===== config.mk =====
export PLATFORM = ihp-sg13g2
export DESIGN_NAME = eth_tx_arbiter
export DESIGN_NICKNAME = d
export VERILOG_FILES = /design/src/rtl/eth_tx_arbiter.sv
export SDC_FILE = /design/constraint.sdc
export NUM_CORES = 1
export LEC_CHECK = 0
export ABC_AREA = 1
export ABC_CLOCK_PERIOD_IN_PS = 4000
export BUFFER_PORTS_ARGS = -buffer_cell sg13g2_buf_4
export CAP_MARGIN = 20
export CORE_ASPECT_RATIO = 0.75
export CORE_MARGIN = 24
export CORE_UTILIZATION = 50
export DETAILED_ROUTE_END_ITERATION = 8
export PLACE_DENSITY = 0.86
export SYNTH_ARGS = -nofsm -noshare
export SYNTH_HDL_FRONTEND = slang
export SYNTH_SLANG_ARGS = --single-unit

===== constraint.sdc =====
create_clock -name clk_156_25 -period 4 [get_ports clk_156_25]
set_input_delay 0.4 -clock clk_156_25 [delete_from_list [all_inputs] [get_ports clk_156_25]]
set_output_delay 0.4 -clock clk_156_25 [all_outputs]
set_load 0.05 [all_outputs]

===== src/rtl/eth_tx_arbiter.sv =====
// eth_tx_arbiter: packet-level round-robin arbiter sharing one 10G MAC
// Avalon-ST TX sink between two sources, with idle gap and stall abort.
module eth_tx_arbiter #(
  parameter int GAP_CYCLES = 2,
  parameter int TIMEOUT    = 1024,
  parameter int CNT_W      = 16
) (
  input  logic             clk_156_25,
  input  logic             rst,
  input  logic             ch0_valid,
  input  logic             ch0_sop,
  input  logic             ch0_eop,
  input  logic [63:0]      ch0_data,
  input  logic [2:0]       ch0_empty,
  input  logic             ch0_error,
  output logic             ch0_ready,
  input  logic             ch1_valid,
  input  logic             ch1_sop,
  input  logic             ch1_eop,
  input  logic [63:0]      ch1_data,
  input  logic [2:0]       ch1_empty,
  input  logic             ch1_error,
  output logic             ch1_ready,
  output logic             avalon_st_tx_valid,
  output logic             avalon_st_tx_startofpacket,
  output logic             avalon_st_tx_endofpacket,
  output logic [63:0]      avalon_st_tx_data,
  output logic [2:0]       avalon_st_tx_empty,
  output logic             avalon_st_tx_error,
  input  logic             avalon_st_tx_ready,
  output logic             busy,
  output logic [CNT_W-1:0] pkt_cnt0,
  output logic [CNT_W-1:0] pkt_cnt1,
  output logic [CNT_W-1:0] abort_cnt,
  output logic             proto_err
);

  typedef enum logic [1:0] {
    S_IDLE,
    S_XFER,
    S_ABORT,
    S_GAP
  } state_t;

  localparam int TW = $clog2(TIMEOUT);
  localparam int GW = (GAP_CYCLES > 1) ? $clog2(GAP_CYCLES) : 1;
  localparam logic [TW-1:0] TO_LAST = TW'(TIMEOUT - 1);
  localparam logic [GW-1:0] GAP_INIT =
    (GAP_CYCLES > 0) ? GW'(GAP_CYCLES - 1) : '0;
  localparam state_t PKT_DONE = (GAP_CYCLES > 0) ? S_GAP : S_IDLE;

  state_t           state_q, state_d;
  logic             grant_q, grant_d;
  logic             last_grant_q, last_grant_d;
  logic [GW-1:0]    gap_cnt_q, gap_cnt_d;
  logic [TW-1:0]    to_cnt_q, to_cnt_d;
  logic             flush0_q, flush0_d;
  logic             flush1_q, flush1_d;
  logic [CNT_W-1:0] pkt_cnt0_q, pkt_cnt0_d;
  logic [CNT_W-1:0] pkt_cnt1_q, pkt_cnt1_d;
  logic [CNT_W-1:0] abort_cnt_q, abort_cnt_d;
  logic             proto_err_q, proto_err_d;

  logic        in_xfer, req0, req1, disc0, disc1, stray0, stray1, pick;
  logic        cur_valid, cur_sop, cur_eop, cur_error;
  logic [63:0] cur_data;
  logic [2:0]  cur_empty;

  always_comb begin
    state_d      = state_q;
    grant_d      = grant_q;
    last_grant_d = last_grant_q;
    gap_cnt_d    = gap_cnt_q;
    to_cnt_d     = to_cnt_q;
    flush0_d     = flush0_q;
    flush1_d     = flush1_q;
    pkt_cnt0_d   = pkt_cnt0_q;
    pkt_cnt1_d   = pkt_cnt1_q;
    abort_cnt_d  = abort_cnt_q;
    proto_err_d  = 1'b0;
    pick         = 1'b0;

    in_xfer = (state_q == S_XFER);
    req0    = ch0_valid & ch0_sop & ~flush0_q;
    req1    = ch1_valid & ch1_sop & ~flush1_q;
    disc0   = flush0_q & ~(in_xfer & ~grant_q);
    disc1   = flush1_q & ~(in_xfer & grant_q);
    stray0  = (state_q == S_IDLE) & ~flush0_q & ch0_valid & ~ch0_sop;
    stray1  = (state_q == S_IDLE) & ~flush1_q & ch1_valid & ~ch1_sop;

    cur_valid = grant_q ? ch1_valid : ch0_valid;
    cur_sop   = grant_q ? ch1_sop   : ch0_sop;
    cur_eop   = grant_q ? ch1_eop   : ch0_eop;
    cur_data  = grant_q ? ch1_data  : ch0_data;
    cur_empty = grant_q ? ch1_empty : ch0_empty;
    cur_error = grant_q ? ch1_error : ch0_error;

    ch0_ready = disc0 | stray0;
    ch1_ready = disc1 | stray1;
    avalon_st_tx_valid         = 1'b0;
    avalon_st_tx_startofpacket = 1'b0;
    avalon_st_tx_endofpacket   = 1'b0;
    avalon_st_tx_data          = '0;
    avalon_st_tx_empty         = '0;
    avalon_st_tx_error         = 1'b0;

    // a flushed source is drained until its own eop goes by
    if (disc0 & ch0_valid & ch0_eop) flush0_d = 1'b0;
    if (disc1 & ch1_valid & ch1_eop) flush1_d = 1'b0;
    if (stray0 | stray1) proto_err_d = 1'b1;

    unique case (state_q)
      S_IDLE: begin
        if (req0 | req1) begin
          pick         = (req0 & req1) ? ~last_grant_q : req1;
          grant_d      = pick;
          last_grant_d = pick;
          to_cnt_d     = '0;
          state_d      = S_XFER;
        end
      end
      S_XFER: begin
        avalon_st_tx_valid         = cur_valid;
        avalon_st_tx_startofpacket = cur_sop;
        avalon_st_tx_endofpacket   = cur_eop;
        avalon_st_tx_data          = cur_data;
        avalon_st_tx_empty         = cur_empty;
        avalon_st_tx_error         = cur_error;
        if (grant_q) ch1_ready = avalon_st_tx_ready;
        else         ch0_ready = avalon_st_tx_ready;
        if (cur_valid) begin
          to_cnt_d = '0;
          if (avalon_st_tx_ready & cur_eop) begin
            if (grant_q) pkt_cnt1_d = pkt_cnt1_q + CNT_W'(1);
            else         pkt_cnt0_d = pkt_cnt0_q + CNT_W'(1);
            state_d   = PKT_DONE;
            gap_cnt_d = GAP_INIT;
          end
        end else if (to_cnt_q == TO_LAST) begin
          state_d = S_ABORT;
          if (grant_q) flush1_d = 1'b1;
          else         flush0_d = 1'b1;
        end else begin
          to_cnt_d = to_cnt_q + TW'(1);
        end
      end
      S_ABORT: begin
        avalon_st_tx_valid       = 1'b1;
        avalon_st_tx_endofpacket = 1'b1;
        avalon_st_tx_error       = 1'b1;
        if (avalon_st_tx_ready) begin
          if (abort_cnt_q != '1) abort_cnt_d = abort_cnt_q + CNT_W'(1);
          state_d   = PKT_DONE;
          gap_cnt_d = GAP_INIT;
        end
      end
      S_GAP: begin
        if (gap_cnt_q == '0) state_d = S_IDLE;
        else gap_cnt_d = gap_cnt_q - GW'(1);
      end
      default: state_d = S_IDLE;
    endcase
  end

  always_ff @(posedge clk_156_25) begin
    if (rst) begin
      state_q      <= S_IDLE;
      grant_q      <= 1'b0;
      last_grant_q <= 1'b1;
      gap_cnt_q    <= '0;
      to_cnt_q     <= '0;
      flush0_q     <= 1'b0;
      flush1_q     <= 1'b0;
      pkt_cnt0_q   <= '0;
      pkt_cnt1_q   <= '0;
      abort_cnt_q  <= '0;
      proto_err_q  <= 1'b0;
    end else begin
      state_q      <= state_d;
      grant_q      <= grant_d;
      last_grant_q <= last_grant_d;
      gap_cnt_q    <= gap_cnt_d;
      to_cnt_q     <= to_cnt_d;
      flush0_q     <= flush0_d;
      flush1_q     <= flush1_d;
      pkt_cnt0_q   <= pkt_cnt0_d;
      pkt_cnt1_q   <= pkt_cnt1_d;
      abort_cnt_q  <= abort_cnt_d;
      proto_err_q  <= proto_err_d;
    end
  end

  assign busy      = (state_q != S_IDLE);
  assign pkt_cnt0  = pkt_cnt0_q;
  assign pkt_cnt1  = pkt_cnt1_q;
  assign abort_cnt = abort_cnt_q;
  assign proto_err = proto_err_q;

endmodule


* Word-level counts from Yosys, hierarchy flattened *
Index checks and enable logic that the tools add are counted.

cells by class
  equality and inequality tests = 13
  add/subtract/negate cells = 5
  order comparisons = 0
  divide/modulo/power cells = 0
  multiply operators = 0
  reduce and logical (&&, ||, !) cells = 11
  bitwise operators = 32
  shift-type cells = 0
  muxes and demuxes = 44

operators by type and width
  operator                                       count
  two-way mux 64 bit                             2
  adder 16 x 1 -> 16 bit, second input constant  3
  two-way mux 10 bit                             3
  two-way mux 1 bit                              25
  bitwise AND 1 bit                              20
  case mux 10 bit (2 select lines)               1
  != test 16 bit, second input constant          1
  two-way mux 2 bit                              6
  AND reduction 4 bit                            3
  adder 10 x 1 -> 10 bit, second input constant  1
  == test 10 bit, second input constant          1
  NOT 1 bit                                      8
  case mux 2 bit (4 select lines)                1
  two-way mux 3 bit                              2
  != test 2 x 1 -> 1 bit, second input constant  3
  case mux 1 bit (2 select lines)                3
  AND reduction 3 bit                            2
  AND reduction 5 bit                            1
  == test 2 bit, second input constant           2
  != test 2 bit, second input constant           2
  bitwise OR 1 bit                               4
  nonzero test 2 bit                             2
  != test 3 x 1 -> 1 bit, second input constant  1
  != test 3 x 2 -> 1 bit, second input constant  1
  other kinds (7)                                7

storage, ports and cells
  bits in registers = 66
  memories = 0
  bits of input ports = 145
  bits in read-only memories = 0
  latch bits = 0
  bits in writable memories = 0

* Logic depth before layout (Yosys ltp) *
Gate-level depths: netlist of the first run.

  word-level depth = 11
  gate-level depth with buffers = 15
  depth with buffers taken out = 15

* Worst setup path before layout of the first run *
Ideal clock, no wire load.

  path type = reg-to-reg
  start = register abort_cnt_q[1] (netlist: abort_cnt[1])
  end = register abort_cnt_q[0] (netlist: abort_cnt[0])
  period minus slack after synthesis = 1.676 ns
  arrival time = 1.554 ns
  library setup time = 0.122 ns
  path slack = 2.324 ns
  stages on the path, launching flop included = 13
  cell sequence = dfrbpq_1 -> nand2_2 -> nor3_2 -> nand4_1 -> nor3_2 -> nand4_1 -> nor3_2 -> nand3_1 -> buf_4 -> buf_8 -> nand2_1 -> nand2_2 -> a21oi_2

between the ends
  longest elaborated chain between the ends = 2

RTL lines
  element                        RTL line  RTL
  from (decl)                    61        logic [CNT_W-1:0] abort_cnt_q, abort_cnt_d;
  from (signal assigned)         188       abort_cnt_q <= abort_cnt_d;
  != test 16 bit                 152       if (abort_cnt_q != '1) abort_cnt_d = abort_cnt_q + CNT_W'(1);
  AND reduction 3 bit (no line)  n/a

Every way passes these cells.
A chain may end at the register's enable or synchronous reset.

* Worst setup path after layout of the first run *
  start = register state_q[0]
  end = output avalon_st_tx_data[55]

between the ends
  longest elaborated chain between the ends = 2

RTL lines
  element                 RTL line  RTL
  from (decl)             52        state_t state_q, state_d;
  from (signal assigned)  179       state_q <= state_d;
  == test 2 x 1 -> 1 bit  112       unique case (state_q)
  two-way mux 64 bit      112
  to (decl)               27        output logic [63:0] avalon_st_tx_data,

Every way passes these cells.

==> run metrics, run 1 <==
Peak VDD IR 2.95 mV; outcome complete, but fails checks; vias in the first global route approximately 5.5k; placer congestion estimate 0.626; ratio of cells with drive above 1 in the final layout 31.8%; CP delay by family, top buffers and inverters; Clock Latency Late Sink 290 ps; cts hold-fix bufs 0; Max-slew headroom between 80% and 90%; max-fanout violation count 1; Static Leakage between 200 and 300 nW; Tap Count 0; Final Critical Period approximately 2500 ps; R2R setup slack roughly 1900 ps; PnR worst setup slack around 1500 ps; synthesized area 8000 µm²; clock sinks 66; drt pass-1 iters 4; CP Max Fanout 8; number of routed nets with antenna violations 0; I/O pin count around 270; total negative slack 0 ps; CTS clk-pin slew, worst paths about 30 ps; H-tree levels 4; worst reg2reg path depth 12; Reg-to-Reg Start abort_cnt[1]; dpl hpwl between 20 and 25 mm; post-detailed-route via-to-cell ratio 5.58; wl on Metal2 15.8 mm; flops & latches, synth 66; Worst Skew between 5 and 6 ps; Fillers approximately 560; Starting Density about 52%; critical path data required time approximately 3600 ps; number of CTS-inserted buffers 17; Least-Margin Pin Slew 273 ps; crit start category register; Syn. warnings 1; clk root buf buf_8; Final setup viols 0; critical path's slowest cell dfrbpq_1; gr ovfl total 0; failing checks fanout limit; worst path buffer plus inverter count 7; Routed WL roughly 30 mm; Metal4 WL ~1.9 mm; Final period util between 60% and 70%; core box area around 15,000 µm²; Post-CTS Setup Inserts 0; post-synth cell types 32; Hold Path End to_cnt_q[8]; antenna violations before repair 0; Setup crit end kind primary output; most frequent CP cell buf_1; WL per Instance 28.5 µm; I/O Buffers 267; final hold violations 0; Worst setup startpoint state_q[0]; P per Cell Area 225 nW/µm²; Worst Hold Depth 2; Die ar. 30,600 µm²; commonest non-fill, non-tap cell in the layout buf_4; max-cap violation count 0; Seq. cell area 3230 µm²; area grow syn2layout 64.6%; hold crit path type register to register; area occupied by multi-input gates around 3800 µm²; Synth Instances between 600 and 700; crit-path cells inv_2, nor2_2, nand2_1, buf_1, buf_1, buf_1, buf_1, buf_1, o21ai_1, buf_4; number of diodes 0; post-synthesis sequential area ratio roughly two fifths; first-pass GRT wire length around 43 mm; CTS tree built; FF-to-FF End abort_cnt[8]; largest net degree at the start of global routing 17; Slew Viols, Final 0; unrepaired setup endpoints after global routing no; most frequent cells in the layout buf_4, inv_1, nand2_1; hold_sp to_cnt_q[8]; Metal3 wire length ~12 mm; row count 28; via count roughly 5.7k; die height between 150 and 200 µm; drt initial violations ~480; CTS Buffer Depth 2; DRC Markers 0; Max Freq 395 MHz; # nets final 1,156; Resize count post-CTS 0; syn_area_per_cell about 12 µm²; pre-CTS setup slack ~1800 ps; crit path DAT between 2000 and 2500 ps; gr usage total 12.9%; Setup CP Type register to primary output; critical path's largest stage delay about 220 ps; Die Wd 194 µm
==> metal layers <==
layer	share of wire [%]	global-route usage, %
Metal3	40	17.9
Metal2	54	35.4
Metal4	6.4	0.624
Metal5	0.11	0
==> logic make-up after synthesis <==
kind of cell              count (synthesis)  share of synthesized area, %
muxes                                     1                         0.227
DFF                                      66                          40.4
other                                     1                        0.0907
buffers and inverters                   158                          12.5
xor gates and xnor gates                  9                          1.63
AOI/OAI and AO/OA                       124                          14.6
and+or+nand+nor                         292                          30.6
==> cell usage after synthesis <==
| cell type | n | share of area, % |
|---|---|---|
| a21o_1 | 2 | 0.32 |
| a21oi_1 | 38 | 4.3 |
| a21oi_2 | 5 | 0.91 |
| a221oi_1 | 1 | 0.18 |
| a22oi_1 | 2 | 0.27 |
| and2_1 | 1 | 0.11 |
| buf_1 | 21 | 1.9 |
| buf_4 | 3 | 0.54 |
| buf_8 | 3 | 0.88 |
| dfrbpq_1 | 66 | 40 |
| inv_1 | 124 | 8.4 |
| inv_2 | 5 | 0.45 |
| inv_4 | 2 | 0.27 |
| mux2_1 | 1 | 0.23 |
| nand2_1 | 120 | 11 |
| nand2_2 | 12 | 1.6 |
| nand2b_1 | 5 | 0.57 |
| nand2b_2 | 1 | 0.18 |
| nand3_1 | 18 | 2.0 |
| nand4_1 | 6 | 0.82 |
| nor2_1 | 57 | 5.2 |
| nor2_2 | 7 | 0.95 |
| nor2b_1 | 11 | 1.2 |
| nor2b_2 | 3 | 0.48 |
| nor3_1 | 41 | 4.6 |
| nor3_2 | 6 | 1.2 |
| nor4_1 | 1 | 0.14 |
| o21ai_1 | 76 | 8.6 |
| or3_1 | 3 | 0.48 |
| tiehi | 1 | 0.091 |
| xnor2_1 | 6 | 1.1 |
| xor2_1 | 3 | 0.54 |
==> flip-flops by register name (all words and copies together), names as in the netlist <==
| name | count |
|---|---|
| flush0_q | 1 |
| pkt_cnt0 | 16 |
| pkt_cnt1 | 16 |
| flush1_q | 1 |
| state_q | 2 |
| abort_cnt | 16 |
| last_grant_q | 1 |
| grant_q | 1 |
| gap_cnt_q | 1 |
| proto_err | 1 |
| to_cnt_q | 10 |
==> where the power goes <==
part,internal [mW],switching (mW),total (mW)
combinational,0.389,0.770,1.16
sequential,0.930,0.0149,0.945
clock,0.608,0.245,0.853
total,1.93,1.03,2.96
==> worst max-delay path by stage <==
| stage | slack [ps] | end | cells after the start |
|---|---|---|---|
| 6_report | 1470 | avalon_st_tx_data[55] | 10 |
| 5_1_grt | 1310 | avalon_st_tx_data[55] | 10 |
| 4_1_cts | 1480 | avalon_st_tx_data[55] | 10 |
| 3_5_place_dp | 1810 | avalon_st_tx_data[55] | 10 |
| 3_3_place_gp | 1970 | avalon_st_tx_data[62] | 10 |
| 2_1_floorplan | 2320 | abort_cnt[0] | 12 |
==> worst min-delay path, delay by kind of cell (launching register included) <==
family | cells | cell delay [ps]
flip-flops | 1 | 170
AND/OR/NAND/NOR | 1 | 40
AO/OA/AOI/OAI | 1 | 50
==> final cells by class <==
class / count / area share (%)
Sequential cell: 66 / 24.5
Timing Repair Buffer: 303 / 31.4
Inverter: 131 / 5.57
Clock buffer: 17 / 5.69
Multi-Input combinational cell: 426 / 28.6
Clock inverter: 14 / 0.579
Tie cell: 66 / 3.64
==> metrics by stage <==
stage	util [%]	power, mW	cell area (µm²)	hold WS (ps)	instances
floorplan	-	1.62	8480	266	716
CTS	85.3	2.96	13200	293	1023
finish	85.3	2.96	13200	292	1023
global route	85.3	3.05	13200	317	1023
detailed placement	79.9	2.10	12300	283	992
global placement	79.9	2.08	12300	280	992
Power figures use the tool's default switching activity.
==> run 2, diff against run 1 <==
Settings changed: ABC_CLOCK_PERIOD_IN_PS 4000 to 2400, CORE_UTILIZATION 50 to 48, PLACE_DENSITY 0.86 to 0.83.
Clock period 4 ns to 2.4 ns, I/O delays scaled along.
==> run metrics, run 2 (synthesized netlist as in run 1, its figures left out) <==
outcome complete, but fails checks (unchanged); failing checks fanout limit (unchanged); clock sinks 66 (unchanged); Tap Count 0 (unchanged); commonest non-fill, non-tap cell in the layout buf_4 (unchanged); Slew Viols, Final 0 (unchanged); final hold violations 0 (unchanged); most frequent CP cell buf_1 (unchanged); placer congestion estimate 0.649 (was 0.626); crit-path cells inv_2, nor2_2, inv_2, nor2_2, buf_1, buf_1, buf_1, buf_1, nand2_1, o21ai_1, buf_4 (was inv_2, nor2_2, nand2_1, buf_1, buf_1, buf_1, buf_1, buf_1, o21ai_1, buf_4); H-tree levels 4 (unchanged); Fillers 618 (was 564); I/O Buffers 267 (unchanged); crit start category register (unchanged); Metal4 WL 1.50 mm (was 1.86 mm); Die Wd 197 µm (was 194 µm); Max Freq 467 MHz; post-detailed-route via-to-cell ratio 5.38 (was 5.58); Resize count post-CTS 0 (unchanged); Max-slew headroom 89.6% (was 89.1%); Worst Skew 7.10 ps (was 5.42 ps); Final Total Pwr 4.90 mW (was 2.96 mW); core box area 15,700 µm² (was 15,400 µm²); drt initial violations 375 (was 475); Setup CP Type register to primary output (unchanged); FF-to-FF End abort_cnt[2] (was abort_cnt[8]); # nets final 1,156 (unchanged); WL per Instance 27.8 µm (was 28.5 µm); Clock power frac 28.9% (was 28.8%); Hold Path End pkt_cnt0[13] (was to_cnt_q[8]); CP delay by family, top buffers and inverters (unchanged); Starting Density 50.8% (was 51.8%); drt pass-1 iters 6 (was 4); total negative slack 0 ps (unchanged); critical path data required time 2160 ps (was 3600 ps); ratio of cells with drive above 1 in the final layout 31.8% (unchanged); Die ar. 31,500 µm² (was 30,600 µm²); Worst Hold Depth 2 (unchanged); Final period util roughly nine tenths; area grow syn2layout 64.6% (unchanged); die height 160 µm (was 158 µm); antenna violations before repair 0 (unchanged); most frequent cells in the layout buf_4, inv_1, nand2_1 (unchanged); number of diodes 0 (unchanged); CTS clk-pin slew, worst paths 30 ps (about the same); CP Max Fanout 8 (unchanged); first-pass GRT wire length 41.7 mm (was 42.6 mm); Final setup viols 0 (unchanged); switching power 1.69 mW (was 1.03 mW); largest net degree at the start of global routing 17 (unchanged); internal power 3.21 mW (was 1.93 mW); hold crit path type input port to register (was register to register); wl on Metal2 16.4 mm (was 15.8 mm); critical path's largest stage delay 230 ps (was 220 ps); R2R setup slack 370 ps (was 1890 ps); unrepaired setup endpoints after global routing no (unchanged); gr usage total 11.9% (was 12.9%); crit path DAT 1900 ps (was 2130 ps); max-fanout violation count 1 (unchanged); max-cap violation count 0 (unchanged); CTS tree built (unchanged); dpl hpwl 24.6 mm (was 24.9 mm); Reg-to-Reg Start abort_cnt[1] (unchanged); Setup crit end kind primary output (unchanged); worst reg2reg path depth 12 (unchanged); switching share of power 34.5% (was 34.8%); P per Cell Area 372 nW/µm² (was 225 nW/µm²); worst path buffer plus inverter count 7 (unchanged); via count 5,505 (was 5,704); hold_sp rst (was to_cnt_q[8]); number of CTS-inserted buffers 17 (unchanged); cts hold-fix bufs 0 (unchanged); CTS Buffer Depth 2 (unchanged); Post-CTS Setup Inserts 0 (unchanged); Flop pwr share 32.2% (was 32.0%); clk root buf buf_8 (unchanged); number of routed nets with antenna violations 0 (unchanged); GR Util Metal4 0.487% (was 0.624%); gr ovfl total 0 (unchanged); Static Leakage 290 nW (was 276 nW); I/O pin count 268 (unchanged); Peak VDD IR 5.39 mV (was 2.95 mV); row count 28 (unchanged); vias in the first global route 5,363 (was 5,468); Clock Latency Late Sink 290 ps (about the same); DRC Markers 0 (unchanged); Final Critical Period ~2100 ps; Metal3 wire length 10.6 mm (was 11.6 mm); Metal3 Use GR 16.0% (was 17.9%); critical path's slowest cell dfrbpq_1 (unchanged); Routed WL 28.5 mm (was 29.2 mm); combinational share of power 38.9% (was 39.2%); Metal2 Usage GRT 33.3% (was 35.4%); gr busiest metal Metal2 (unchanged); Least-Margin Pin Slew 260 ps (was 273 ps)
[run 2: cell counts in the layout (fill, tap and decap cells not counted)]
Identical to the previous run, type by type.
[run 2: power groups by stage]
stage                     registers [mW]  clock network [mW]  logic [mW]
after floorplan                     1.60                   0        1.10
after global placement              1.59                   0        1.85
after detailed placement            1.59                   0        1.89
after CTS                           1.58                1.43        1.91
after global routing                1.58                1.48        2.02
final                               1.58                1.41        1.91
[run 2: stage by stage]
stage / cells / worst slack [ps] / cell area (µm²) / hold WS (ps) / util (%)
6_report: 1023 / 258 / 13200 / 122 / 83.6
5_1_grt: 1023 / 114 / 13200 / 116 / 83.6
4_1_cts: 1023 / 283 / 13200 / 111 / 83.6
3_5_place_dp: 992 / 468 / 12300 / 288 / 78.4
3_3_place_gp: 992 / 674 / 12300 / 283 / 78.4
2_1_floorplan: 716 / 724 / 8480 / 266 / -
[run 2: worst max path at each step]
stage                  from               endpoint  slack [ps]  cells past startpoint
2_1_floorplan  abort_cnt[1]           abort_cnt[0]         720                     12
3_3_place_gp   abort_cnt[1]           abort_cnt[2]         670                     12
3_5_place_dp   abort_cnt[1]           abort_cnt[2]         470                     12
4_1_cts          state_q[0]  avalon_st_tx_data[46]         280                     11
5_1_grt          state_q[0]  avalon_st_tx_data[46]         110                     11
6_report         state_q[0]  avalon_st_tx_data[46]         260                     11
[run 2: worst reg2reg max path: cells and delay by family (launching register included)]
kind,cells,stage delay [ps]
buffers and inverters,1,160
and+or+nand+nor,11,1540
DFF,1,210
[run 2: layout make-up]
type | count | area, µm² | share of cell area [%]
Clock buffer | 17 | 749 | 5.69
Clock inverter | 14 | 76.2 | 0.579
Inverter | 131 | 733 | 5.57
Multi-Input combinational cell | 426 | 3760 | 28.6
Sequential cell | 66 | 3230 | 24.5
Tie cell | 66 | 479 | 3.64
Timing Repair Buffer | 303 | 4140 | 31.4
[run 2: routing by layer]
layer   share of wire [%]  vias up
Metal1                  -     2745
Metal2                 58     2544
Metal3                 37      212
Metal4                5.3        4
Metal5              0.060        -
==> run 3, diff against run 2 <==
Settings changed: ABC_CLOCK_PERIOD_IN_PS 2400 to 2800, CORE_UTILIZATION 48 to 50, PLACE_DENSITY 0.83 to 0.86.
Clock period 2.4 ns to 2.8 ns, I/O delays scaled along.
==> run metrics, run 3 (synthesized netlist as in run 1, its figures left out) <==
outcome complete, but fails checks (unchanged); failing checks fanout limit (unchanged); vias in the first global route 5,270 (was 5,363); placer congestion estimate 0.646 (was 0.649); WHS 140 ps (was 122 ps); GR Util Metal4 0.312% (was 0.487%); final hold violations 0 (unchanged); Final period util about 80%; Clock power frac 28.9% (about the same); WL per Instance 27.9 µm (was 27.8 µm); commonest non-fill, non-tap cell in the layout buf_4 (unchanged); combinational share of power 39.1% (was 38.9%); Max-slew headroom 90.3% (was 89.6%); via count 5,494 (was 5,505); post-route cell area 13,200 µm² (unchanged); CTS clk-pin slew, worst paths 30 ps (about the same); gr busiest metal Metal2 (unchanged); critical path data required time 2520 ps (was 2160 ps); area occupied by multi-input gates 3760 µm² (unchanged); total negative slack 0 ps (unchanged); P per Cell Area 320 nW/µm² (was 372 nW/µm²); area grow syn2layout 64.6% (unchanged); row count 28 (unchanged); # nets final 1,156 (unchanged); Setup crit end kind primary output (unchanged); ratio of cells with drive above 1 in the final layout 31.8% (unchanged); number of routed nets with antenna violations 0 (unchanged); Final Critical Period roughly 2200 ps; CP Max Fanout 8 (unchanged); Die Wd 194 µm (was 197 µm); most frequent cells in the layout buf_4, inv_1, nand2_1 (unchanged); hold crit path type input port to register (unchanged); first-pass GRT wire length 41.2 mm (was 41.7 mm); DRC Markers 0 (unchanged); number of diodes 0 (unchanged); crit path DAT 1900 ps (about the same); gr ovfl total 0 (unchanged); antenna violations before repair 0 (unchanged); CTS Buffer Depth 2 (unchanged); core box area 15,400 µm² (was 15,700 µm²); Seq. cell area 3230 µm² (unchanged); gr usage total 12.5% (was 11.9%); Clock Latency Late Sink 300 ps (was 290 ps); dpl cell area 12,300 µm² (unchanged); Die ar. 30,600 µm² (was 31,500 µm²); Fillers 602 (was 618); max-fanout violation count 1 (unchanged); die height 158 µm (was 160 µm); dpl hpwl 24.6 mm (about the same); unrepaired setup endpoints after global routing no (unchanged); clock sinks 66 (unchanged); Resize count post-CTS 0 (unchanged); drt pass-1 iters 4 (was 6); Peak VDD IR 5.62 mV (was 5.39 mV); Worst Skew 17.7 ps (was 7.10 ps); cts hold-fix bufs 0 (unchanged); switching share of power 34.7% (was 34.5%); number of CTS-inserted buffers 17 (unchanged); switching power 1.46 mW (was 1.69 mW); Slew Viols, Final 0 (unchanged); post-detailed-route via-to-cell ratio 5.37 (was 5.38); internal power 2.75 mW (was 3.21 mW); clk root buf buf_8 (unchanged); I/O pin count 268 (unchanged); Flop pwr share 32.0% (was 32.2%); Metal2 Usage GRT 35.3% (was 33.3%); Tap Count 0 (unchanged); H-tree levels 4 (unchanged); drt initial violations 431 (was 375); Final Total Pwr 4.22 mW (was 4.90 mW); Post-CTS Setup Inserts 0 (unchanged); Final setup viols 0 (unchanged); Setup CP Type register to primary output (unchanged); I/O Buffers 267 (unchanged); largest net degree at the start of global routing 17 (unchanged); Static Leakage 266 nW (was 290 nW); max-cap violation count 0 (unchanged); Starting Density 51.8% (was 50.8%); CTS tree built (unchanged); Routed WL 28.6 mm (was 28.5 mm); crit start category register (unchanged); Metal3 Use GR 16.7% (was 16.0%); Max Freq between 400 and 500 MHz; Least-Margin Pin Slew 244 ps (was 260 ps)
## run 3: critical path, cell delays in order (launching register included)
cell and delay [ps]:
dfrbpq_1 220, inv_2 60, nor2_2 120, inv_2 80, nor2_2 110, buf_1 160
buf_1 180, buf_1 190, buf_1 190, nand2_1 90, o21ai_1 60, buf_4 150
## run 3: power groups by stage
stage	registers, mW	clock network [mW]	logic (mW)
2_1_floorplan	1.37	0	0.939
3_3_place_gp	1.36	0	1.60
3_5_place_dp	1.36	0	1.63
4_1_cts	1.35	1.23	1.64
5_1_grt	1.35	1.28	1.73
6_report	1.35	1.22	1.65
## run 3: area by class of cell
class / count / share of cell area, %
timing repair buffer: 303 / 31.4
multi-input combinational: 426 / 28.6
sequential: 66 / 24.5
clock buffer: 17 / 5.69
inverter: 131 / 5.57
tie: 66 / 3.64
clock inverter: 14 / 0.579
## run 3: worst paths after layout
check	from	endpoint	slack [ps]	cells past startpoint
max	state_q[0]	avalon_st_tx_data[22]	620	11
min	rst	pkt_cnt0[13]	140	2
max reg2reg	abort_cnt[1]	abort_cnt[8]	740	12
min reg2reg	to_cnt_q[8]	to_cnt_q[8]	290	2
## run 3: metrics by stage
| step | setup WS (ps) | utilization [%] | std cells |
|---|---|---|---|
| 2_1_floorplan | 1120 | - | 716 |
| 3_3_place_gp | 1030 | 79.9 | 992 |
| 3_5_place_dp | 945 | 79.9 | 992 |
| 4_1_cts | 612 | 85.3 | 1023 |
| 5_1_grt | 441 | 85.3 | 1023 |
| 6_report | 618 | 85.3 | 1023 |
## run 3: layer usage
metal / vias to the layer above / routed length [µm]
Metal2: 2541 / 16200
Metal3: 201 / 10800
Metal5: - / 39
Metal1: 2746 / -
Metal4: 6 / 1600
